**config.mk**
```make
export PLATFORM = asap7
export DESIGN_NAME = hazard_ctrl_unit
export DESIGN_NICKNAME = d
export VERILOG_FILES = /design/src/rtl/hazard_ctrl_unit.sv
export SDC_FILE = /design/constraint.sdc
export NUM_CORES = 1
export LEC_CHECK = 0
export ABC_AREA = 1
export BUFFER_PORTS_ARGS = -buffer_cell BUFx2_ASAP7_75t_R
export CAP_MARGIN = 20
export CORE_MARGIN = 2
export CORE_UTILIZATION = 45
export CORNER = BC
export DETAILED_ROUTE_END_ITERATION = 6
export PLACE_DENSITY = 0.72
export SYNTH_ARGS = -nofsm -noshare
export SYNTH_HDL_FRONTEND = slang
export SYNTH_SLANG_ARGS = --single-unit
```
**constraint.sdc**
```tcl
# times in ps, capacitances in fF
create_clock -name clk -period 427 [get_ports clk]
set_input_delay 21.35 -clock clk [delete_from_list [all_inputs] [get_ports clk]]
set_output_delay 21.35 -clock clk [all_outputs]
set_load 10 [all_outputs]
```
**src/rtl/hazard_ctrl_unit.sv**
```systemverilog
// Hazard/forwarding controller for the 5-stage RV32 pipeline: EX/MEM destination
// scoreboard, load-use and MDU stalls, and ID-stage operand forwarding selects.

module hazard_src_hit #(
  parameter int REG_AW = 5
) (
  input  logic [REG_AW-1:0] rs,
  input  logic              rs_use,
  input  logic              ex_wr,
  input  logic [REG_AW-1:0] ex_rd,
  input  logic              mem_wr,
  input  logic [REG_AW-1:0] mem_rd,
  output logic              hit_ex,
  output logic              hit_mem
);
  logic live;
  assign live    = rs_use && (rs != '0);
  assign hit_ex  = live && ex_wr && (ex_rd == rs);
  assign hit_mem = live && mem_wr && (mem_rd == rs);
endmodule

module hazard_ctrl_unit #(
  parameter int REG_AW  = 5,
  parameter int MDU_LAT = 4,
  parameter int FWD_EN  = 1
) (
  input  logic              clk,
  input  logic              rst_n,
  input  logic              id_valid,
  input  logic [REG_AW-1:0] id_rs1,
  input  logic [REG_AW-1:0] id_rs2,
  input  logic              id_rs1use,
  input  logic              id_rs2use,
  input  logic [REG_AW-1:0] id_rd,
  input  logic [1:0]        id_optype,
  input  logic              id_mdu,
  input  logic              id_flush,
  output logic              stall,
  output logic              ex_bubble,
  output logic [1:0]        fwd_a,
  output logic [1:0]        fwd_b,
  output logic              mdu_busy
);
  localparam logic [1:0] OP_ALU  = 2'b01;
  localparam logic [1:0] OP_LOAD = 2'b10;
  localparam logic [3:0] MDU_LD  = 4'(MDU_LAT - 1);
  localparam logic       NO_FWD  = (FWD_EN == 0);

  typedef struct packed {
    logic              valid;
    logic [REG_AW-1:0] rd;
    logic [1:0]        optype;
    logic              mdu;
  } sb_t;

  sb_t        ex_q, mem_q, id_ent;
  logic [3:0] cnt_q;
  logic       ex_wr, mem_wr, id_live, raw_stall, any_ex, any_mem;

  logic [1:0][REG_AW-1:0] rs;
  logic [1:0]             rs_use, hit_ex, hit_mem;
  logic [1:0][1:0]        sel;

  assign id_ent   = '{valid: 1'b1, rd: id_rd, optype: id_optype, mdu: id_mdu};
  assign ex_wr    = ex_q.valid  && (ex_q.optype  == OP_ALU || ex_q.optype  == OP_LOAD);
  assign mem_wr   = mem_q.valid && (mem_q.optype == OP_ALU || mem_q.optype == OP_LOAD);
  assign rs       = {id_rs2, id_rs1};
  assign rs_use   = {id_rs2use, id_rs1use};
  assign mdu_busy = (cnt_q != '0);
  assign id_live  = id_valid && !id_flush;

  for (genvar i = 0; i < 2; i++) begin : g_src
    hazard_src_hit #(.REG_AW(REG_AW)) u_hit (
      .rs(rs[i]), .rs_use(rs_use[i]),
      .ex_wr(ex_wr), .ex_rd(ex_q.rd),
      .mem_wr(mem_wr), .mem_rd(mem_q.rd),
      .hit_ex(hit_ex[i]), .hit_mem(hit_mem[i])
    );
  end

  assign any_ex  = |hit_ex;
  assign any_mem = |hit_mem;

  always_comb begin
    raw_stall = (any_ex && ex_q.optype == OP_LOAD) ||
                (any_ex && ex_q.mdu && mdu_busy) ||
                (NO_FWD && (any_ex || any_mem));
    stall     = mdu_busy || (id_live && raw_stall);
    ex_bubble = stall && !mdu_busy;
    for (int i = 0; i < 2; i++) begin
      sel[i] = 2'b00;
      if (!NO_FWD && !stall) begin
        if (hit_ex[i])       sel[i] = 2'b01;
        else if (hit_mem[i]) sel[i] = (mem_q.optype == OP_LOAD) ? 2'b11 : 2'b10;
      end
    end
    fwd_a = sel[0];
    fwd_b = sel[1];
  end

  // While the MDU counts down the op stays in EX and MEM sees bubbles.
  always_ff @(posedge clk or negedge rst_n) begin
    if (!rst_n) begin
      ex_q  <= '0;
      mem_q <= '0;
      cnt_q <= '0;
    end else if (mdu_busy) begin
      mem_q <= '0;
      cnt_q <= cnt_q - 4'd1;
    end else begin
      mem_q <= ex_q;
      if (stall || !id_live) begin
        ex_q <= '0;
      end else begin
        ex_q <= id_ent;
        if (id_mdu) cnt_q <= MDU_LD;
      end
    end
  end
endmodule

```
==> results of run 1 <==
[path summary, 6_finish.rpt]
| path | start | to | slack, ps | cells past startpoint |
|---|---|---|---|---|
| max reg2reg | cnt_q[0] | cnt_q[0] | 195 | 7 |
| min in group clk | id_optype[0] | ex_q[1] | 7 | 4 |
| max in group asynchronous | rst_n | ex_q[2] | 408 | 2 |
| min reg2reg | cnt_q[2] | cnt_q[2] | 40 | 1 |
| min | rst_n | cnt_q[3] | 3 | 2 |
| max | cnt_q[0] | ex_bubble | 149 | 6 |
[sequential cells by signal, indices dropped and copies added, names as in the netlist]
signal,flops
ex_q,8
mem_q,8
cnt_q,4
[metrics by stage]
| stage | util | setup slack [ps] | area, um2 |
|---|---|---|---|
| floorplan | - | 194 | 20.0 |
| global placement | 0.588 | 192 | 23.5 |
| detailed placement | 0.588 | 190 | 23.5 |
| CTS | 0.612 | 148 | 24.4 |
| global route | 0.612 | 138 | 24.4 |
| finish | 0.612 | 149 | 24.4 |
[kinds of logic after synthesis]
family / after synthesis / share of synthesized area
buffers and inverters: 22 / 0.0540
other: 1 / 0.00228
flip-flops: 20 / 0.395
AND/OR/NAND/NOR: 47 / 0.252
XOR/XNOR: 21 / 0.176
AO/OA/AOI/OAI: 17 / 0.120
[per-layer routing]
metal	track usage	share of wire	vias up
M7	0	0	-
M6	0	0	0
M5	0.0157	0.049	0
M4	0.0142	0.072	17
M3	0.0819	0.48	49
M2	0.0839	0.40	664
M1	-	-	501
[placed cells by master (no fill, tap or decap), types with 2 or more instances in the layout]
master       instances
NAND3x1              2
OAI21x1              5
AND3x1               2
XOR2x2               9
TIEHIx1             20
NOR3x1               3
OR2x2                4
NOR2x1              14
NAND2x1             12
INVx1               19
BUFx2               41
AND2x2               4
OAI22x1              7
AOI21x1              4
AND4x2               2
DFFASRHQNx1         20
XNOR2x2             12
[cell type report]
class                      count  area [um2]  share of cell area
clock buffer                   4       0.394              0.0161
inverter                      21       0.962              0.0394
multi-input combinational     85        10.5               0.430
sequential                    20        7.58               0.310
tap                           46        1.34              0.0549
tie                           20       0.875              0.0358
timing repair buffer          38        2.77               0.113
[power by group]
group	switching, uW	total [uW]	internal, uW
registers	26.1	109	82.5
clock network	21.0	41.0	20.1
logic	91.6	167	75.0
[worst max-delay path, stage by stage, from the launching register on]
cell         delay (ps)
DFFASRHQNx1          52
AND2x2               22
NAND2x1              12
NOR2x1               55
INVx3                35
NOR2x1               14
BUFx2                27
[repair_timing]
action                    CTS  global route
hold endpoints to repair   27             0
setup buffers               0             0
hold buffers                8             0
==> results.py, run 1 <==
metrics = {
    "finish": {
        "nFillCells": 242,
        "drive_above_1_share": 0.415,
        "area_growth_syn_to_layout_pct": 27.5,
        "instances_no_fill": 234,
        "n_antenna_cell": 0,
        "nets": 213,
    },
    "power_and_ir_drop": {
        "p_per_area_nw_per_um2": 12900,
        "fin_total_pwr_uw": 316,
        "max-vdd-ir-drop_v": 0.00370,
        "leakage_uw": 0.0118,
    },
    "worst_setup_path": {
        "worst-path-max-fanout": 15,
        "cp.required_ps": 406,
        "critPathKind": "register to primary output",
        "arrival_ps": 256,
        "cp-start-kind": "register",
        "cp-end-kind": "primary output",
    },
    "clock_network": {
        "cts.path.max_buffers": 2,
        "h-tree-depth": 1,
        "root_buffer": "BUFx2",
        "clk_pin_slew_ps": 24,
        "cts_resized": 0,
        "cts_buffers": 3,
        "cts_tree": "done",
        "cts.sink_count": 20,
        "clock_latency_ps": 34,
    },
    "timing": {
        "fin_crit_ps": 278,
        "tns_ps": 0,
        "holdWs_ps": 3.19,
        "worst_slew_pin_slew_ps": 131,
        "rsz0062_at_grt": "false",
        "setup_violations": 0,
        "final-hold-violation-count": 0,
        "max_freq_mhz": 3600,
        "slew_viol_final": 0,
        "finalCritPeriodShare": 0.650,
        "max-slew-margin-rel": 0.590,
        "fin_skew_ps": 2.68,
    },
    "logic_synthesis": {
        "async_reset_ff_frac": 1.00,
        "synth_common_cells": "DFFASRHQNx1, INVx1, NOR2x1",
        "synth_top_area_cell": "DFFASRHQNx1",
        "syn_inst": 128,
        "yosysWarnings": 1,
        "ys.flop_type": "DFFASRHQNx1",
        "ys_types": 24,
        "synth.most_common_cell": "DFFASRHQNx1",
        "synth_area_um2": 19.2,
        "synth_area_leaders": "DFFASRHQNx1, XNOR2x2, XOR2x2, NOR2x1, NAND2x1",
        "postSynthAreaPerCell_um2": 0.150,
        "yosysSeqAreaShare": 0.395,
        "synth_top_area_frac": 0.395,
        "ys_ff_latch": 20,
    },
    "drt": {
        "ant_nets": 0,
        "vias": 1231,
        "wl_m2_um": 137,
        "routed-wl-m3_um": 166,
        "wl_um": 346,
        "drc_errors": 0,
        "dr_wl_m4_um": 25,
        "drt_iter0_drc": 13,
        "dr.pass1.iters": 2,
        "wl_per_cell_um": 1.48,
        "vias_per_cell": 5.26,
    },
    "floorplanning": {
        "ios": 31,
        "die_x_um": 10.5,
        "die_area_um2": 111,
        "coreArea_um2": 39.9,
        "num_rows": 23,
        "initial_core_util": 0.480,
        "fp.dieH_um": 10.5,
    },
    "hold_path": {
        "hp-class": "primary input to asynchronous set/reset pin",
    },
    "placement": {
        "port_buffers": 30,
        "gp_congestion": 0.532,
        "dp_hpwl_um": 301,
        "dp.cells": 222,
    },
    "run_status": {
        "status": "complete, no violations",
    },
    "global_routing": {
        "grt_pass1_vias": 1274,
        "grt_pass1_wl_um": 588,
        "grt_overflow": 0,
        "grt_max_degree": 21,
        "grtUsageTotal": 0.0403,
    },
    "run": {
        "drv_cap": 0,
    },
}
(Power assumes the default switching activity.)
==> run 2: changes to the inputs <==
PLACE_DENSITY = 0.74   (was 0.72)
clock period = 250 ps   (was 427 ps; I/O delays follow)
==> run 2 against run 1 <==
First-iteration DRC count decreased by 7.7%. Sequential power increased by 67%. Design area increased by 5.5%. Critical path depth increased by 1. Routed wire length increased by 6.1%. Largest cell class unchanged. Largest power group unchanged.
==> results.py, run 2 (synthesized netlist as in run 1, its figures left out) <==
metrics = {
    "finish": {
        "largestRegisters": "ex_q (8), mem_q (8), cnt_q (4)",
        "fin_area_um2": 25.8,
        "drive_above_1_share": 0.455,
        "layout_common_cells": "BUFx2, DFFASRHQNx1, TIEHIx1",
        "n_antenna_cell": 0,
        "instances_no_fill": 248,
        "final_common_cell": "BUFx2",
        "area_growth_syn_to_layout_pct": 34.4,
        "utilization": 0.646,
        "nets": 227,
    },
    "global_routing": {
        "grt_pass1_wl_um": 594,
        "grt_overflow": 0,
        "grt_pass1_vias": 1272,
        "grtUsageTotal": 0.0413,
        "grt_max_degree": 21,
    },
    "worst_setup_path": {
        "arrival_ps": 229,
        "cp-end-kind": "primary output",
        "reg2regPathDepth": 8,
        "worst-path-max-fanout": 4,
        "cp.required_ps": 238,
        "cp-start-kind": "register",
        "r2r-end": "ex_q[7]",
        "rrSetupSlack_ps": 41,
        "worstReg2RegStart": "ex_q[5]",
        "critPathKind": "register to primary output",
    },
    "drt": {
        "vias": 1287,
        "dr.pass1.iters": 2,
        "drt_iter0_drc": 12,
        "dr_wl_m4_um": 30,
        "drc_errors": 0,
        "routed-wl-m3_um": 166,
        "wl_um": 367,
        "wl_m2_um": 152,
        "vias_per_cell": 5.19,
        "wl_per_cell_um": 1.48,
        "ant_nets": 0,
    },
    "placement": {
        "post-place-ws_ps": 30.6,
        "placed_area_um2": 23.5,
        "gp_congestion": 0.529,
        "port_buffers": 30,
        "dp_hpwl_um": 309,
        "dp.cells": 223,
    },
    "clock_network": {
        "cts_tree": "done",
        "cts.path.max_buffers": 2,
        "clk_pin_slew_ps": 25,
        "h-tree-depth": 1,
        "root_buffer": "BUFx2",
        "cts.sink_count": 20,
        "clock_latency_ps": 34,
        "cts_buffers": 3,
    },
    "floorplanning": {
        "die_area_um2": 111,
        "initial_core_util": 0.480,
        "fp.dieH_um": 10.5,
        "die_x_um": 10.5,
        "coreArea_um2": 39.9,
        "num_rows": 23,
        "ios": 31,
    },
    "timing": {
        "setup_violations": 0,
        "holdWs_ps": 5.14,
        "slew_viol_final": 0,
        "fin_skew_ps": 3.13,
        "rsz0062_at_grt": "true",
        "max-slew-margin-rel": 0.803,
        "max_freq_mhz": 4140,
        "worst_slew_pin_slew_ps": 63.1,
        "fin_crit_ps": 242,
        "setup_slack_ps": 8.49,
        "final-hold-violation-count": 0,
        "finalCritPeriodShare": 0.966,
    },
    "power_and_ir_drop": {
        "max-vdd-ir-drop_v": 0.00607,
        "p_per_area_nw_per_um2": 21600,
        "leakage_uw": 0.0133,
    },
    "run_status": {
        "status": "complete, no violations",
    },
    "run": {
        "drv_cap": 0,
    },
    "hold_path": {
        "hp-class": "primary input to asynchronous set/reset pin",
    },
}
-- run 2: cell count changes in the layout (fill, tap and decap cells not counted) --
cell,previous run,this run
BUFx3,0,6
BUFx6f,0,2
BUFx4f,0,2
BUFx2,41,45
-- run 2: per-stage QoR --
step	total power [uW]	setup TNS [ps]
floorplan	432	0
global route	578	-0.449
detailed placement	476	0
finish	558	0
global placement	472	0
CTS	551	0
-- run 2: layer usage --
metal,part of all wire,track usage
M2,0.41,0.0874
M3,0.45,0.0797
M4,0.082,0.0164
M5,0.046,0.0184
M6,0,0
M7,0,0
-- run 2: power by group --
part / switching, uW / total, uW / internal [uW]
clock: 36.6 / 70.9 / 34.3
combinational: 165 / 305 / 140
sequential: 41.1 / 182 / 141
-- run 2: area by class of cell --
| cell class | count | area (um2) |
|---|---|---|
| Clock buffer | 4 | 0.394 |
| Timing Repair Buffer | 52 | 4.11 |
| Fill cell | 212 | 14.1 |
| Multi-Input combinational cell | 85 | 10.5 |
| Sequential cell | 20 | 7.58 |
| Tie cell | 20 | 0.875 |
| Tap cell | 46 | 1.34 |
| Inverter | 21 | 0.962 |
-- run 2: worst max-delay path by stage --
stage,from,to,slack (ps),depth (start not counted)
5_1_grt,ex_q[5],ex_bubble,-0.4,8
3_5_place_dp,ex_q[1],fwd_b[1],31,8
3_3_place_gp,ex_q[1],fwd_b[1],34,8
4_1_cts,ex_q[1],ex_bubble,2,9
2_1_floorplan,ex_q[3],fwd_a[0],26,7
6_report,ex_q[5],fwd_a[1],8,7
-- run 2: what timing repair did --
item                                   in CTS  in global routing
setup buffers                               1                  3
pin swaps                                   1                  2
resized for setup                           0                  9
setup endpoints to repair                   4                  5
hold buffers                               16                  1
endpoints found under the hold margin      27                  1
-- run 2: critical path, stage by stage (launching register included) --
cell and delay [ps]:
DFFASRHQNx1 59, XNOR2x2 26, NOR2x1 8, NAND2x1 12
NOR3x1 13, OAI21x1 24, AND4x2 28, BUFx3 21
==> run 3: changes to the inputs <==
CORE_MARGIN = default   (was 2)
==> run 3 against run 2 <==
Core utilization decreased by 0.90 points. Global-route usage increased by 2.2 points. Die area decreased by 34%. Sequential cell count unchanged. Design area decreased by 0.57%. Largest power group unchanged.
==> results.py, run 3 (synthesized netlist as in run 1, its figures left out) <==
metrics = {
    "drt": {
        "drt_iter0_drc": 13,
        "dr_wl_m4_um": 32,
        "dr.pass1.iters": 2,
        "vias": 1341,
        "wl_um": 341,
        "ant_nets": 0,
        "drc_errors": 0,
        "routed-wl-m3_um": 167,
        "wl_m2_um": 123,
        "wl_per_cell_um": 1.36,
        "vias_per_cell": 5.36,
    },
    "floorplanning": {
        "fp.dieH_um": 8.53,
        "ios": 31,
        "initial_core_util": 0.476,
        "num_rows": 23,
        "coreArea_um2": 40.2,
        "die_area_um2": 72.7,
        "die_x_um": 8.53,
    },
    "finish": {
        "layout_common_cells": "BUFx2, DFFASRHQNx1, TIEHIx1",
        "area_growth_syn_to_layout_pct": 33.7,
        "final_common_cell": "BUFx2",
        "nets": 230,
        "nFillCells": 235,
        "multi_input_area_um2": 10.5,
        "seqCellArea_um2": 7.58,
        "drive_above_1_share": 0.461,
        "largestRegisters": "ex_q (8), mem_q (8), cnt_q (4)",
        "n_antenna_cell": 0,
        "fin_area_um2": 25.6,
    },
    "timing": {
        "worst_slew_pin_slew_ps": 64.1,
        "fin_crit_ps": 241,
        "final-hold-violation-count": 0,
        "finalCritPeriodShare": 0.965,
        "rsz0062_at_grt": "false",
        "setup_slack_ps": 8.68,
        "fin_skew_ps": 2.28,
        "max_freq_mhz": 4140,
        "slew_viol_final": 0,
        "max-slew-margin-rel": 0.800,
        "tns_ps": 0,
        "setup_violations": 0,
    },
    "global_routing": {
        "grt_overflow": 0,
        "grt_pass1_wl_um": 570,
        "grt_pass1_vias": 1309,
        "grt_max_degree": 21,
        "grtUsageTotal": 0.0633,
    },
    "placement": {
        "placed_area_um2": 23.5,
        "post-place-ws_ps": 30.2,
        "dp_hpwl_um": 278,
        "port_buffers": 30,
        "gp_congestion": 0.500,
    },
    "worst_setup_path": {
        "worst-path-max-fanout": 4,
        "cp-end-kind": "primary output",
        "reg2regPathDepth": 8,
        "max_stage_delay_ps": 58,
        "r2r-end": "ex_q[2]",
        "rrSetupSlack_ps": 29,
        "slowest_stage": "DFFASRHQNx1",
        "critPathKind": "register to primary output",
        "cp-startpoint": "ex_q[7]",
        "cp.required_ps": 238,
        "cp-start-kind": "register",
        "arrival_ps": 229,
        "worstReg2RegStart": "ex_q[7]",
        "worstPathCellList": "XOR2x2, NAND3x1, NOR3x1, OAI21x1, AND4x2, BUFx2",
    },
    "clock_network": {
        "root_buffer": "BUFx2",
        "cts_tree": "done",
        "cts_buffers": 3,
        "cts_resized": 0,
        "clk_pin_slew_ps": 23,
        "h-tree-depth": 1,
        "cts.path.max_buffers": 2,
        "cts.sink_count": 20,
        "clock_latency_ps": 33,
    },
    "power_and_ir_drop": {
        "p_per_area_nw_per_um2": 21400,
        "max-vdd-ir-drop_v": 0.00653,
        "fin_total_pwr_uw": 548,
        "leakage_uw": 0.0131,
    },
    "hold_path": {
        "hold_end": "cnt_q[0]",
        "hp-class": "primary input to register",
        "holdPathStages": 4,
        "min_from": "id_mdu",
    },
    "run": {
        "drv_cap": 0,
    },
    "run_status": {
        "status": "complete, no violations",
    },
}
## run 3: cell types whose count changed in the layout (fill, tap and decap cells not counted), sizes merged
cell,previous run,this run
BUF,56,58
## run 3: per-layer routing
metal  share of wire  global-route usage  vias to the layer above
M3              0.49               0.130                       62
M5             0.050              0.0254                        0
M2              0.36               0.133                      728
M4             0.094              0.0207                       17
M7                 0                   0                        -
M6                 0                   0                        0
M1                 -                   -                      534
## run 3: where the power goes
group,internal [uW],leakage (uW),switching [uW]
logic,148,0.0109,169
clock network,16.5,0.000130,34.1
registers,141,0.00208,40.4
## run 3: worst max path at each step
stage	endpoint	slack (ps)
final	fwd_b[1]	9
after global routing	fwd_b[1]	0.3
after CTS	fwd_b[1]	6
after detailed placement	fwd_b[1]	30
after global placement	fwd_b[1]	34
after floorplan	fwd_a[0]	26
## run 3: what timing repair did
action                                 in CTS  in global routing
setup endpoints to repair                   4                  3
setup buffers                               2                  6
hold buffers                               16                  0
endpoints found under the hold margin      27                  0
pin swaps                                   1                  0
## run 3: layout make-up
cell class,count,share of cell area
Multi-Input combinational cell,85,0.410
Tap cell,46,0.0523
Tie cell,20,0.0341
Timing Repair Buffer,55,0.162
Inverter,21,0.0375
Sequential cell,20,0.296
Clock buffer,3,0.00853
## run 3: worst max-delay path, delay by kind of cell, from the launching register on
| kind | cells | cell delay, ps |
|---|---|---|
| xor+xnor | 1 | 28 |
| flops | 1 | 58 |
| simple gates | 3 | 58 |
| buf+inv | 1 | 26 |
| compound gates | 1 | 23 |
## run 3: stage by stage
stage	instances	hold slack [ps]	utilization
2_1_floorplan	147	-4.40	-
3_3_place_gp	223	21.8	0.585
3_5_place_dp	223	22.2	0.585
4_1_cts	244	1.68	0.624
5_1_grt	250	2.32	0.637
6_report	250	2.38	0.637
